`config.mk`:
```
export PLATFORM = ihp-sg13g2
export DESIGN_NAME = int_sequencer
export DESIGN_NICKNAME = d
export VERILOG_FILES = /design/src/rtl/mips_cp0_pkg.sv /design/src/rtl/cp0_regs.sv /design/src/rtl/int_sequencer.sv
export SDC_FILE = /design/constraint.sdc
export NUM_CORES = 1
export LEC_CHECK = 0
export BUFFER_PORTS_ARGS = -buffer_cell sg13g2_buf_4
export CAP_MARGIN = 20
export CORE_MARGIN = 25
export CORE_UTILIZATION = 50
export DETAILED_ROUTE_END_ITERATION = 8
export GPL_TIMING_DRIVEN = 0
export PLACE_DENSITY = 0.82
export SLEW_MARGIN = 20
export SYNTH_ARGS = -nofsm -noshare
export SYNTH_HDL_FRONTEND = slang
export SYNTH_SLANG_ARGS = --single-unit
```
`constraint.sdc`:
```
create_clock -name clk -period 1.1 [get_ports clk]
set_clock_uncertainty 0.1 [all_clocks]
set_input_delay 0 -clock clk [delete_from_list [all_inputs] [get_ports clk]]
set_output_delay 0 -clock clk [all_outputs]
set_load 0.05 [all_outputs]
```
`src/rtl/mips_cp0_pkg.sv`:
```
// Shared CP0 register numbers, bit positions, sequencer states and the default handler address.
`default_nettype none

package mips_cp0_pkg;
  localparam logic [4:0] CP0_SR    = 5'd12;
  localparam logic [4:0] CP0_CAUSE = 5'd13;
  localparam logic [4:0] CP0_EPC   = 5'd14;

  localparam int SR_IE  = 0;
  localparam int SR_EXL = 1;
  localparam int IM_LO  = 10;
  localparam int IM_HI  = 15;

  typedef enum logic [1:0] {
    S_IDLE = 2'd0,
    S_TAKE = 2'd1,
    S_RET  = 2'd2
  } seq_state_e;

  localparam logic [31:0] DEFAULT_HANDLER_ADDR = 32'h0000_4180;
endpackage

`default_nettype wire

```
`src/rtl/cp0_regs.sv`:
```
// CP0 SR/Cause/EPC storage with the MTC0 write port, MFC0 read mux and hardware EPC/EXL updates.
`default_nettype none

module cp0_regs
  import mips_cp0_pkg::*;
(
  input  logic        clk,
  input  logic        rst,
  input  logic [5:0]  HWInt,
  input  logic        we,
  input  logic [4:0]  wsel,
  input  logic [31:0] wd,
  input  logic [4:0]  rsel,
  output logic [31:0] rd,
  input  logic        hw_take,
  input  logic [29:0] hw_epc,
  input  logic        hw_ret,
  output logic [5:0]  im,
  output logic        ie,
  output logic        exl,
  output logic [29:0] epc
);

  logic [5:0] ip;

  always_ff @(posedge clk) begin
    if (!rst) begin
      im  <= '0;
      ie  <= 1'b0;
      exl <= 1'b0;
      ip  <= '0;
      epc <= '0;
    end else begin
      ip <= HWInt;
      if (we && wsel == CP0_SR) begin
        im  <= wd[IM_HI:IM_LO];
        exl <= wd[SR_EXL];
        ie  <= wd[SR_IE];
      end
      if (we && wsel == CP0_EPC)
        epc <= wd[31:2];
      // Hardware updates are ordered last so they override a simultaneous MTC0.
      if (hw_take) begin
        epc <= hw_epc;
        exl <= 1'b1;
      end
      if (hw_ret)
        exl <= 1'b0;
    end
  end

  always_comb begin
    rd = '0;
    case (rsel)
      CP0_SR: begin
        rd[IM_HI:IM_LO] = im;
        rd[SR_EXL]      = exl;
        rd[SR_IE]       = ie;
      end
      CP0_CAUSE: rd[IM_HI:IM_LO] = ip;
      CP0_EPC:   rd[31:2]        = epc;
      default:   rd = '0;
    endcase
  end

endmodule

`default_nettype wire

```
`src/rtl/int_sequencer.sv`:
```
// Interrupt / ERET sequencer: picks a safe take point in EX, flushes younger stages, redirects fetch.
`default_nettype none

module int_sequencer
  import mips_cp0_pkg::*;
#(
  parameter logic [31:0] HANDLER_ADDR = DEFAULT_HANDLER_ADDR
) (
  input  logic        clk,
  input  logic        rst,
  input  logic [5:0]  HWInt,
  input  logic        stall,
  input  logic        ex_valid,
  input  logic [29:0] ex_pc,
  input  logic        id_eret,
  input  logic        cp0_we,
  input  logic [4:0]  cp0_wsel,
  input  logic [31:0] cp0_wd,
  input  logic [4:0]  cp0_rsel,
  output logic [31:0] cp0_rd,
  output logic        flush_if,
  output logic        flush_id,
  output logic        flush_ex,
  output logic        redirect_valid,
  output logic [29:0] redirect_pc,
  output logic        exl
);

  seq_state_e  state;
  logic [5:0]  im;
  logic        ie;
  logic [29:0] epc;
  logic        pend;
  logic        take;
  logic        ret;

  cp0_regs u_cp0 (
    .clk     (clk),
    .rst     (rst),
    .HWInt   (HWInt),
    .we      (cp0_we),
    .wsel    (cp0_wsel),
    .wd      (cp0_wd),
    .rsel    (cp0_rsel),
    .rd      (cp0_rd),
    .hw_take (take),
    .hw_epc  (ex_pc),
    .hw_ret  (ret),
    .im      (im),
    .ie      (ie),
    .exl     (exl),
    .epc     (epc)
  );

  // Detection looks at the registered SR, so a same-cycle MTC0 has no effect on it.
  assign pend = (|(HWInt & im)) & ie & ~exl;
  assign take = (state == S_IDLE) & pend & ex_valid & ~stall;
  assign ret  = (state == S_IDLE) & ~take & id_eret & ~stall;

  always_ff @(posedge clk) begin
    if (!rst) begin
      state          <= S_IDLE;
      flush_if       <= 1'b0;
      flush_id       <= 1'b0;
      flush_ex       <= 1'b0;
      redirect_valid <= 1'b0;
    end else begin
      flush_if       <= 1'b0;
      flush_id       <= 1'b0;
      flush_ex       <= 1'b0;
      redirect_valid <= 1'b0;
      case (state)
        S_IDLE: begin
          if (take) begin
            state          <= S_TAKE;
            flush_if       <= 1'b1;
            flush_id       <= 1'b1;
            flush_ex       <= 1'b1;
            redirect_valid <= 1'b1;
          end else if (ret) begin
            state          <= S_RET;
            flush_if       <= 1'b1;
            redirect_valid <= 1'b1;
          end
        end
        default: state <= S_IDLE;
      endcase
    end
  end

  always_comb begin
    case (state)
      S_TAKE:  redirect_pc = HANDLER_ADDR[31:2];
      S_RET:   redirect_pc = epc;
      default: redirect_pc = '0;
    endcase
  end

endmodule

`default_nettype wire

```
==> out/results.txt, run 1 <==
std cell rows = 28
Power Total = 3.96 mW
YS warnings = 1
Relative slew margins = 89.3%
post-synthesis average cell area = 13.4 µm²
initial antenna violation count = 0
share of cells above drive strength 1 = 32.9%
final setup vio count = 66
Mapped Area = 5800 µm²
WL/cell = 39.8 µm
CTS sink count = 48
register area share after synthesis = 40.5%
maximum VDD drop = 6240 µV
largest net degree at the start of global routing = 9
top cell type's share of synthesized area = 40.5%
pre-CTS WS = -449 ps
CTS tree = built
DRT antenna net count = 0
via/cell ratio = 7.07
drt total wl = 30800 µm
area leader, netlist = dfrbpq_1
Slew Limit Fails = 0
max-fanout violation count = 0
violated checks = setup timing
floorplan core area = 11300 µm²
CTS Buffer Depth = 2
Synth cell types = 27
max cap viols = 0
status = complete, but fails checks
min-delay worst type = in -> reg
worst-path maximum fanout = 7
Tmin final = 1420 ps
io pins = 151
vias in the first global route = 4545
final cycle utilization of the critical path = 129%
Clock Latency Late Sink = 230 ps
Filler Cells Inserted = 118
CP startpoint kind = register
die area = 24900 µm²
Clk pin slew, worst setup/hold paths = 70 ps
Final #Nets = 852
Cells after Synth = 433
Port Buffers = 148
drt initial violations = 878
unrepaired setup endpoints after global routing = yes
Static Leak = 193 nW
die height = 158 µm
crit path capture type = register
multi-input logic area = 2930 µm²
crit path DAT = 1440 ps
Clk Tree Root Cell = buf_4
#FFs+latches synth = 48
R2R depth = 7
pwr dens = 359 nW/µm²
Pre-antenna DRT Iters = 5
reg2reg setup slack = -320 ps
first-pass GRT wire length = 35700 µm
worst hold path cell count = 5
# diodes = 0
die width = 158 µm
H-Tree Depth = 3
ys flop type = dfrbpq_1
total CTS buffers = 9
Synth area leaders = dfrbpq_1 (41%), and2_1 (10%), a21oi_1 (9.7%)
GPL Wtd Cong = 0.550
dpl hpwl = 15800 µm
GR Util All Layers = 13.3%
Sequential Area = 2360 µm²
setup ws final = -317 ps
DRC Markers = 0
synth cell count leaders = inv_1 (70), and2_1 (66), a21oi_1 (62), dfrbpq_1 (48), buf_1 (39)
area grow syn2layout = 89.9%
Slew @ Worst Pin = 268 ps
n_taps = 0
Starting Density = 51.2%
vias = 5464
CP Class = reg -> reg
CP Data Required Time = 1130 ps
global route overflow = 0
final hold violation count = 0
maximum clock rate = 706 MHz
count leader, synth = inv_1
-- worst paths after layout --
| kind | from | endpoint |
|---|---|---|
| max | state[1] | u_cp0.epc[4] |
| min reg2reg | u_cp0.epc[2] | u_cp0.epc[2] |
| max reg2reg | state[1] | u_cp0.epc[4] |
| min | ex_pc[23] | u_cp0.epc[23] |
-- cell type report --
cell class / count / share of cell area, %
multi-input combinational: 269 / 26.6
inverter: 70 / 3.46
timing repair buffer: 282 / 40.2
clock buffer: 16 / 1.65
tie: 48 / 3.16
sequential: 48 / 21.4
buffer: 40 / 3.52
-- repair_timing --
action | CTS | global route
hold buffers | 67 | 0
gates resized for setup | 94 | 64
setup buffers | 16 | 16
pin swaps | 17 | 23
endpoints found under the hold margin | 46 | 0
setup endpoints to repair | 80 | 94
-- cells in the final DEF (no fill, tap or decap), types with 3 or more instances in the layout --
cell type	netlist	final
dfrbpq_2	0	5
a22oi_1	9	9
nand4_1	30	30
nor2_2	1	3
dlygate4sd3_1	0	67
buf_16	0	5
and2_1	66	55
a21oi_1	62	33
buf_4	0	132
buf_2	6	15
a21o_1	3	3
and2_2	0	11
mux2_1	13	13
tiehi	1	48
buf_8	0	47
a21oi_2	0	29
dfrbpq_1	48	43
o21ai_1	33	33
nand2_1	3	3
inv_1	70	70
buf_1	39	72
nor4_1	30	30
-- cell families (layout without fill, tap and decap cells) --
kind of cell           count (synthesis)  after routing  synth area share, %
and+or+nand+nor                      149            149                 25.7
AOI/OAI and AO/OA                    107            107                 17.2
muxes                                 13             13                 4.07
other                                  1             48                0.125
buffers and inverters                115            408                 12.4
DFF                                   48             48                 40.5
-- per-layer routing --
layer / global-route usage (%) / routed length, µm / vias to the layer above
Metal5: 0.0145 / 220 / -
Metal2: 36.9 / 13900 / 2529
Metal3: 16.4 / 10200 / 746
Metal1: - / - / 2136
Metal4: 2.59 / 6400 / 53
-- per-stage QoR --
step                util [%]  cell area [µm²]  hold WS [ps]  TNS, ps  cells
global route            97.3            11000          37.0   -13600    773
finish                  97.3            11000          57.1   -10780    773
CTS                     92.2            10400          6.84    -2550    760
floorplan                  -             6150         -13.5        0    480
global placement        73.2             8290          53.8   -11170    628
detailed placement      75.6             8560          56.4   -17290    665
-- critical path, stage by stage (launching register included) --
cell and delay (ps):
dfrbpq_2 210, nor3_2 220, buf_2 160, buf_8 80, buf_2 80, nand4_1 120
o21ai_1 260, a21oi_2 80
-- flip-flops by register name (all words and copies together), names as in the netlist --
register,cells
u_cp0.ip,6
redirect_valid,1
flush_ex,1
u_cp0.ie,1
state,2
u_cp0.im,6
u_cp0.epc,30
u_cp0.exl,1
-- power by group --
group | total, mW | switching, mW | internal (mW)
Combinational | 0.714 | 0.335 | 0.379
Clock | 0.863 | 0.489 | 0.375
Sequential | 2.38 | 0.0103 | 2.37
Power figures use the tool's default switching activity.
==> run 2: changes to the inputs <==
--- a/config.mk
+++ b/config.mk
@@ -7,12 +7,14 @@
 export LEC_CHECK = 0
 export BUFFER_PORTS_ARGS = -buffer_cell sg13g2_buf_4
 export CAP_MARGIN = 20
+export CORE_ASPECT_RATIO = 1.2
 export CORE_MARGIN = 25
-export CORE_UTILIZATION = 50
+export CORE_UTILIZATION = 48
 export DETAILED_ROUTE_END_ITERATION = 8
 export GPL_TIMING_DRIVEN = 0
 export PLACE_DENSITY = 0.82
 export SLEW_MARGIN = 20
 export SYNTH_ARGS = -nofsm -noshare
 export SYNTH_HDL_FRONTEND = slang
+export SYNTH_HIERARCHICAL = 1
 export SYNTH_SLANG_ARGS = --single-unit
==> out/results.txt, run 2 <==
top cell type's share of synthesized area = 46.4% (+5.9 points)
WEP type = register input
Port Buffers = 149 (+0.68%)
YS warnings = 4 (+3)
Stop Error = [ERROR DPL-0038] Utilization greater than 100%, impossible to legalize
ys flop type = dfrbpq_1
register area share after synthesis = 46.4% (+5.9 points)
Synth cell types = 25 (-7.4%)
area leader, netlist = dfrbpq_1
Cells after Synth = 338 (-22%)
largest net degree at the start of global routing = 9
mux share of post-synthesis cell area = 2.15% (-1.9 points)
CTS Buffer Depth = 2 (unchanged)
post-GRT worst EP = u_cp0/epc[12]$_SDFFE_PN0P_/D
Synth area leaders = dfrbpq_1 (46%), a21oi_1 (11%), and2_1 (11%)
post-synthesis xor/xnor area fraction = 0% (unchanged)
Clk Tree Root Cell = buf_4
synth cell count leaders = a21oi_1 (63), and2_1 (63), dfrbpq_1 (48), nand2_1 (35), o21ai_1 (31)
post-synthesis average cell area = 15.0 µm² (+12%)
CTS sink count = 48 (unchanged)
Starting Density = 49.7% (-1.6 points)
largest family of logic cells by synthesized area = simple AND/OR/NAND/NOR gates
GPL Wtd Cong = 0.577 (+4.8%)
Mapped Area = 5070 µm² (-13%)
total CTS buffers = 9 (unchanged)
io pins = 151 (unchanged)
Compound-Gate Fraction of Synth Area = 19.5% (+2.3 points)
#FFs+latches synth = 48 (unchanged)
H-Tree Depth = 3 (unchanged)
status = aborted with a tool error
Exit stage = global routing (5_1_grt)
std cell rows = 29 (+3.6%)
simple-gate share of the synthesized area = 23.7% (-2.0 points)
die width = 144 µm (-8.8%)
dpl hpwl = 13900 µm (-12%)
die height = 163 µm (+3.1%)
-- run 2: cell types whose count changed after synthesis, sizes merged, moves of 3 or more --
cell / previous run / this run
nor4: 31 / 1
nand4: 30 / 1
mux2: 13 / 6
nand2: 3 / 35
buf: 45 / 30
nand2b: 2 / 7
inv: 70 / 10
nor3: 3 / 13
and2: 66 / 63
-- run 2: cell families after synthesis --
logic type / Yosys count
compound gates: 106
other cells: 2
buf+inv: 40
simple gates: 136
flops: 48
mux: 6
-- run 2: per-stage QoR --
step	utilization (%)	TNS [ps]	setup slack (ps)	instance area [µm²]	cells
after global placement	75.1	-4670	-179	7660	533
after floorplan	-	-16.3	-0.853	5500	384
after detailed placement	76.8	-17960	-592	7840	557
after CTS	96.9	-5180	-181	9890	680
-- run 2: repair_timing --
item                                    4_1_cts
setup buffers                                43
endpoints found under the setup margin       79
hold buffers                                 70
gates resized for setup                      67
endpoints found under the hold margin        48
pin swaps                                    28
==> run 3: changes to the inputs <==
--- a/config.mk
+++ b/config.mk
@@ -7,12 +7,11 @@
 export LEC_CHECK = 0
 export BUFFER_PORTS_ARGS = -buffer_cell sg13g2_buf_4
 export CAP_MARGIN = 20
-export CORE_ASPECT_RATIO = 1.2
 export CORE_MARGIN = 25
-export CORE_UTILIZATION = 48
+export CORE_UTILIZATION = 40
 export DETAILED_ROUTE_END_ITERATION = 8
 export GPL_TIMING_DRIVEN = 0
-export PLACE_DENSITY = 0.82
+export PLACE_DENSITY_LB_ADDON = 0.15
 export SLEW_MARGIN = 20
 export SYNTH_ARGS = -nofsm -noshare
 export SYNTH_HDL_FRONTEND = slang
==> out/results.txt, run 3 <==
Hold Slack = -2.45 ps
Non-Filler Instances = 669
Mapped Area = 5070 µm² (unchanged)
dpl hpwl = 13700 µm (-0.91%)
synth cell count leaders = a21oi_1 (63), and2_1 (63), dfrbpq_1 (48), nand2_1 (35), o21ai_1 (31)
largest net degree at the start of global routing = 9
DRC Markers = 0
Clk Tree Root Cell = buf_4
maximum VDD drop = 6910 µV
Starting Density = 41.3% (-8.3 points)
WL/cell = 29.7 µm
via/cell ratio = 5.31
final hold violation count = 1
Cells after Synth = 338 (unchanged)
cts hold-fix bufs = 72 (+2.9%)
vias in the first global route = 3653
min-delay worst type = in -> reg
die area = 26400 µm²
Final #Nets = 748
Pre-antenna DRT Iters = 4
worst-path maximum fanout = 8
Int Pwr = 3.10 mW
ys flop type = dfrbpq_1
std cell rows = 29 (unchanged)
max-fanout violation count = 0
first-pass GRT wire length = 28100 µm
CTS sink count = 48 (unchanged)
most frequent cells in the layout = buf_4 (131), dlygate4sd3_1 (72), and2_1 (59), buf_8 (48), tiehi (48)
CTS Buffer Depth = 2 (unchanged)
GPL Wtd Cong = 0.567 (-1.7%)
vias = 3552
crit path capture type = register
Reg with most FFs = u_cp0/epc
Port Buffers = 149 (unchanged)
area leader, netlist = dfrbpq_1
H-Tree Depth = 3 (unchanged)
Finished Core Util = 84.1%
max cap viols = 0
placed insts = 557 (unchanged)
Slew Limit Fails = 0
GR Util All Layers = 9.89%
Clk pin slew, worst setup/hold paths = 50 ps
floorplan core area = 12300 µm²
unrepaired setup endpoints after global routing = yes
CP Data Required Time = 1100 ps
top cell type's share of synthesized area = 46.4% (unchanged)
CTS tree = built
#FFs+latches synth = 48 (unchanged)
Static Leak = 253 nW
Largest register FFs = 30
post-synthesis average cell area = 15.0 µm² (unchanged)
violated checks = hold timing, setup timing
YS warnings = 4 (unchanged)
Switching Fraction = 16.5%
n_taps = 0
Synth cell types = 25 (unchanged)
Slew @ Worst Pin = 305 ps
Power Total = 3.71 mW
global routing usage on Metal4 = 0.568%
CP Class = reg -> reg
Tmin final = 1360 ps
die width = 163 µm (+13%)
largest registers = u_cp0/epc x30, u_cp0/im x6, u_cp0/ip x6
drt total wl = 19800 µm
total CTS buffers = 9 (unchanged)
Metal3 usage = 14.4%
initial antenna violation count = 0
leading cell type in the layout, fill and taps excluded = buf_4
GRT Max-Usage Layer = Metal2
die height = 163 µm (unchanged)
# diodes = 0
DRT antenna net count = 0
setup ws final = -259 ps
global route overflow = 0
final cycle utilization of the critical path = 124%
P_sw = 0.610 mW
Metal4 WL = 787 µm
Gate power share = 14.3%
register area share after synthesis = 46.4% (unchanged)
Metal2 wire length = 11000 µm
CP startpoint kind = register
area grow syn2layout = 104%
final setup vio count = 52
Synth area leaders = dfrbpq_1 (46%), a21oi_1 (11%), and2_1 (11%)
Clock Latency Late Sink = 240 ps
Metal2 usage = 26.1%
crit path DAT = 1360 ps
io pins = 151 (unchanged)
Clk pwr share = 21.3%
maximum clock rate = 736 MHz
DR WL Metal3 = 8070 µm
status = complete, but fails checks
pwr dens = 359 nW/µm²
share of cells above drive strength 1 = 35.6%
drt initial violations = 215
share of power burned in registers = 64.4%
Relative slew margins = 87.8%
run 3: cell counts after synthesis:
Identical to the previous run, type by type.
run 3: final cells by class:
cell class / count / area, µm²
flip-flops and latches: 48 / 2360
tie cells: 48 / 348
inverters: 10 / 83.5
clock buffers: 16 / 181
repair buffers: 270 / 4400
plain buffers: 29 / 497
multi-input cells: 248 / 2450
fillers: 438 / 1940
run 3: metal layers:
metal,part of all wire (%),vias to the layer above
Metal4,4.0,0
Metal1,-,1785
Metal5,0,-
Metal2,55,1674
Metal3,41,93
run 3: metrics by stage:
| step | TNS [ps] | setup slack (ps) | hold WS, ps | area [µm²] |
|---|---|---|---|---|
| floorplan | -16.3 | -0.853 | -8.72 | 5500 |
| global placement | -4570 | -172 | 59.1 | 7660 |
| detailed placement | -17260 | -595 | 62.3 | 7840 |
| CTS | -5270 | -195 | -27.3 | 9910 |
| global route | -11130 | -374 | -13.7 | 10300 |
| finish | -6410 | -259 | -2.45 | 10300 |
run 3: repair_timing:
item                                    4_1_cts  5_1_grt
hold endpoints to repair                     48        1
gates resized for setup                      77       48
setup buffers                                25        9
endpoints found under the setup margin       73       85
pin swaps                                    27       29
run 3: power by group through the flow:
stage	logic [mW]	registers (mW)	clock network, mW
2_1_floorplan	0.104	2.42	0
3_3_place_gp	0.300	2.42	0
3_5_place_dp	0.314	2.42	0
4_1_cts	0.500	2.39	0.806
5_1_grt	0.566	2.38	0.881
6_report	0.530	2.39	0.791
run 3: path summary, 6_finish.rpt:
| check | start | end | slack (ps) | cells past startpoint |
|---|---|---|---|---|
| worst min register to register | u_cp0/epc[2] | u_cp0/epc[2] | 210 | 2 |
| worst max-delay path | u_cp0/im[0] | u_cp0/epc[29] | -260 | 9 |
| worst max register to register | u_cp0/im[0] | u_cp0/epc[29] | -260 | 9 |
| worst min-delay path | stall | state[1] | -2 | 5 |
run 3: kinds of logic (layout without fill, tap and decap cells):
kind of cell	after synthesis	count (layout)	share of synthesized area (%)
buf+inv	40	325	8.02
mux	6	6	2.15
other cells	2	48	0.286
compound gates	106	106	19.5
simple gates	136	136	23.7
flops	48	48	46.4
run 3: worst max-delay path, stage by stage, from the launching register on:
cell and delay (ps):
dfrbpq_2 190, a22oi_1 160, nand3_1 160, and2_2 160, buf_16 90, inv_16 30, buf_16 70, buf_16 70
o21ai_1 70, nor3_1 120
==> run 4: changes to the inputs <==
--- a/config.mk
+++ b/config.mk
@@ -7,7 +7,7 @@
 export LEC_CHECK = 0
 export BUFFER_PORTS_ARGS = -buffer_cell sg13g2_buf_4
 export CAP_MARGIN = 20
-export CORE_MARGIN = 25
+export CORE_MARGIN = 20
 export CORE_UTILIZATION = 40
 export DETAILED_ROUTE_END_ITERATION = 8
 export GPL_TIMING_DRIVEN = 0
==> constraint.sdc (replaced) <==
create_clock -name clk -period 1.75 [get_ports clk]
set_clock_uncertainty 0.1 [all_clocks]
set_input_delay 0 -clock clk [delete_from_list [all_inputs] [get_ports clk]]
set_output_delay 0 -clock clk [all_outputs]
set_load 0.05 [all_outputs]
==> out/results.txt, run 4 (synthesized netlist as in run 3, its figures left out) <==
status = complete, no violations
Clk Tree Root Cell = buf_4
GR Util All Layers = 9.92% (+0.024 points)
final instance area = 9090 µm² (-12%)
final cycle utilization of the critical path = 90.0%
Slew Limit Fails = 0 (unchanged)
CTS sink count = 48 (unchanged)
leading cell type in the layout, fill and taps excluded = buf_4
Slew @ Worst Pin = 282 ps (-22.6 ps)
GPL Wtd Cong = 0.568 (+0.16%)
Pre-antenna DRT Iters = 4 (unchanged)
io pins = 151 (unchanged)
H-Tree Depth = 3 (unchanged)
CTS Buffer Depth = 2 (unchanged)
most frequent cells in the layout = buf_4 (159), dlygate4sd3_1 (74), a21oi_1 (63), and2_1 (63)
n_taps = 0 (unchanged)
largest net degree at the start of global routing = 9 (unchanged)
crit path capture type = register
initial antenna violation count = 0 (unchanged)
Final #Nets = 727 (-2.8%)
CP Data Required Time = 1750 ps (+650 ps)
dpl cell area = 7740 µm² (-1.3%)
pwr dens = 246 nW/µm² (-31%)
drt total wl = 17100 µm (-14%)
largest registers = u_cp0/epc x30, u_cp0/im x6, u_cp0/ip x6
Static Leak = 292 nW (+15%)
final setup vio count = 0 (-100%)
floorplan core area = 12300 µm² (+0.43%)
Port Buffers = 149 (unchanged)
Filler Cells Inserted = 549 (+25%)
min-delay worst type = in -> reg
vias in the first global route = 3497 (-4.3%)
Clock Latency Late Sink = 230 ps (about the same)
die height = 153 µm (-6.2%)
Clk pin slew, worst setup/hold paths = 40 ps (about the same)
worst-path maximum fanout = 8 (unchanged)
unrepaired setup endpoints after global routing = no
Tmin final = 1570 ps
CP startpoint kind = input port
setup TNS = 0 ps (+6410 ps)
CTS tree = built
DRC Markers = 0 (unchanged)
total CTS buffers = 9 (unchanged)
area grow syn2layout = 79.4%
Relative slew margins = 88.7% (+0.90 points)
dpl hpwl = 13300 µm (-3.0%)
RR Startpoint = u_cp0/im[0]
max-fanout violation count = 0 (unchanged)
global route overflow = 0 (unchanged)
via/cell ratio = 5.20 (-2.1%)
Sequential Area = 2350 µm² (-0.38%)
first-pass GRT wire length = 25800 µm (-8.2%)
Starting Density = 41.2% (-0.18 points)
multi-input logic area = 2300 µm² (-6.2%)
final hold violation count = 0 (-1)
crit path DAT = 1570 ps (+210 ps)
vias = 3333 (-6.2%)
hold_sp = stall
die width = 153 µm (-6.2%)
setup ws final = 175 ps (+435 ps)
# diodes = 0 (unchanged)
drt initial violations = 160 (-26%)
share of cells above drive strength 1 = 27.9% (-7.7 points)
Largest register FFs = 30 (unchanged)
maximum VDD drop = 4240 µV (-39%)
maximum clock rate = 635 MHz
max cap viols = 0 (unchanged)
DRT antenna net count = 0 (unchanged)
die area = 23300 µm² (-12%)
std cell rows = 29 (unchanged)
Reg with most FFs = u_cp0/epc
Critical Path Start = HWInt[0]
WL/cell = 26.7 µm (-10%)
CP Class = in -> reg
pre-CTS WS = 55.9 ps (+651 ps)
## run 4: path summary, 6_finish.rpt
path / to / slack [ps] / cells past startpoint
worst max-delay path: u_cp0/epc[15] / 180 / 12
worst min-delay path: u_cp0/exl / 60 / 5
worst max register to register: u_cp0/epc[15] / 180 / 10
worst min register to register: u_cp0/epc[7] / 200 / 2
## run 4: worst max-delay path, cell delays in order
cell and delay (ps):
dlygate4sd3_1 370, buf_4 80, a22oi_1 140, nand3_1 160
and2_1 110, buf_2 80, buf_2 120, inv_1 80
buf_1 110, buf_2 150, o21ai_1 90, a21oi_1 90
## run 4: area by class of cell
cell class,count,share of cell area (%)
Tie cell,48,3.83
Buffer,30,3.87
Sequential cell,48,25.9
Multi-Input combinational cell,248,25.3
Timing Repair Buffer,248,39.1
Clock buffer,9,1.44
Inverter,10,0.599
## run 4: power breakdown
group          total [mW]  internal, mW  switching (mW)
Combinational       0.309         0.204           0.104
Sequential           1.50          1.49         0.00480
Clock               0.433         0.190           0.243
## run 4: stage by stage
stage	hold WS (ps)	util (%)	std cells	power [mW]
2_1_floorplan	-8.72	-	384	1.59
3_3_place_gp	59.8	61.5	533	1.71
3_5_place_dp	61.7	62.9	557	1.72
4_1_cts	45.9	73.7	640	2.24
5_1_grt	63.6	73.9	641	2.31
6_report	57.5	73.9	641	2.24
## run 4: routing by layer
layer | wire length, µm | up-vias | track usage (%)
Metal5 | 0 | - | 0
Metal3 | 7340 | 114 | 15.3
Metal1 | - | 1740 | -
Metal2 | 9100 | 1479 | 25.6
Metal4 | 658 | 0 | 0.0978
## run 4: timing repair
| item | 4_1_cts | 5_1_grt |
|---|---|---|
| resized for setup | 0 | 4 |
| setup endpoints to repair | 0 | 24 |
| setup buffers | 0 | 1 |
| hold buffers | 74 | 0 |
| hold endpoints to repair | 48 | 0 |
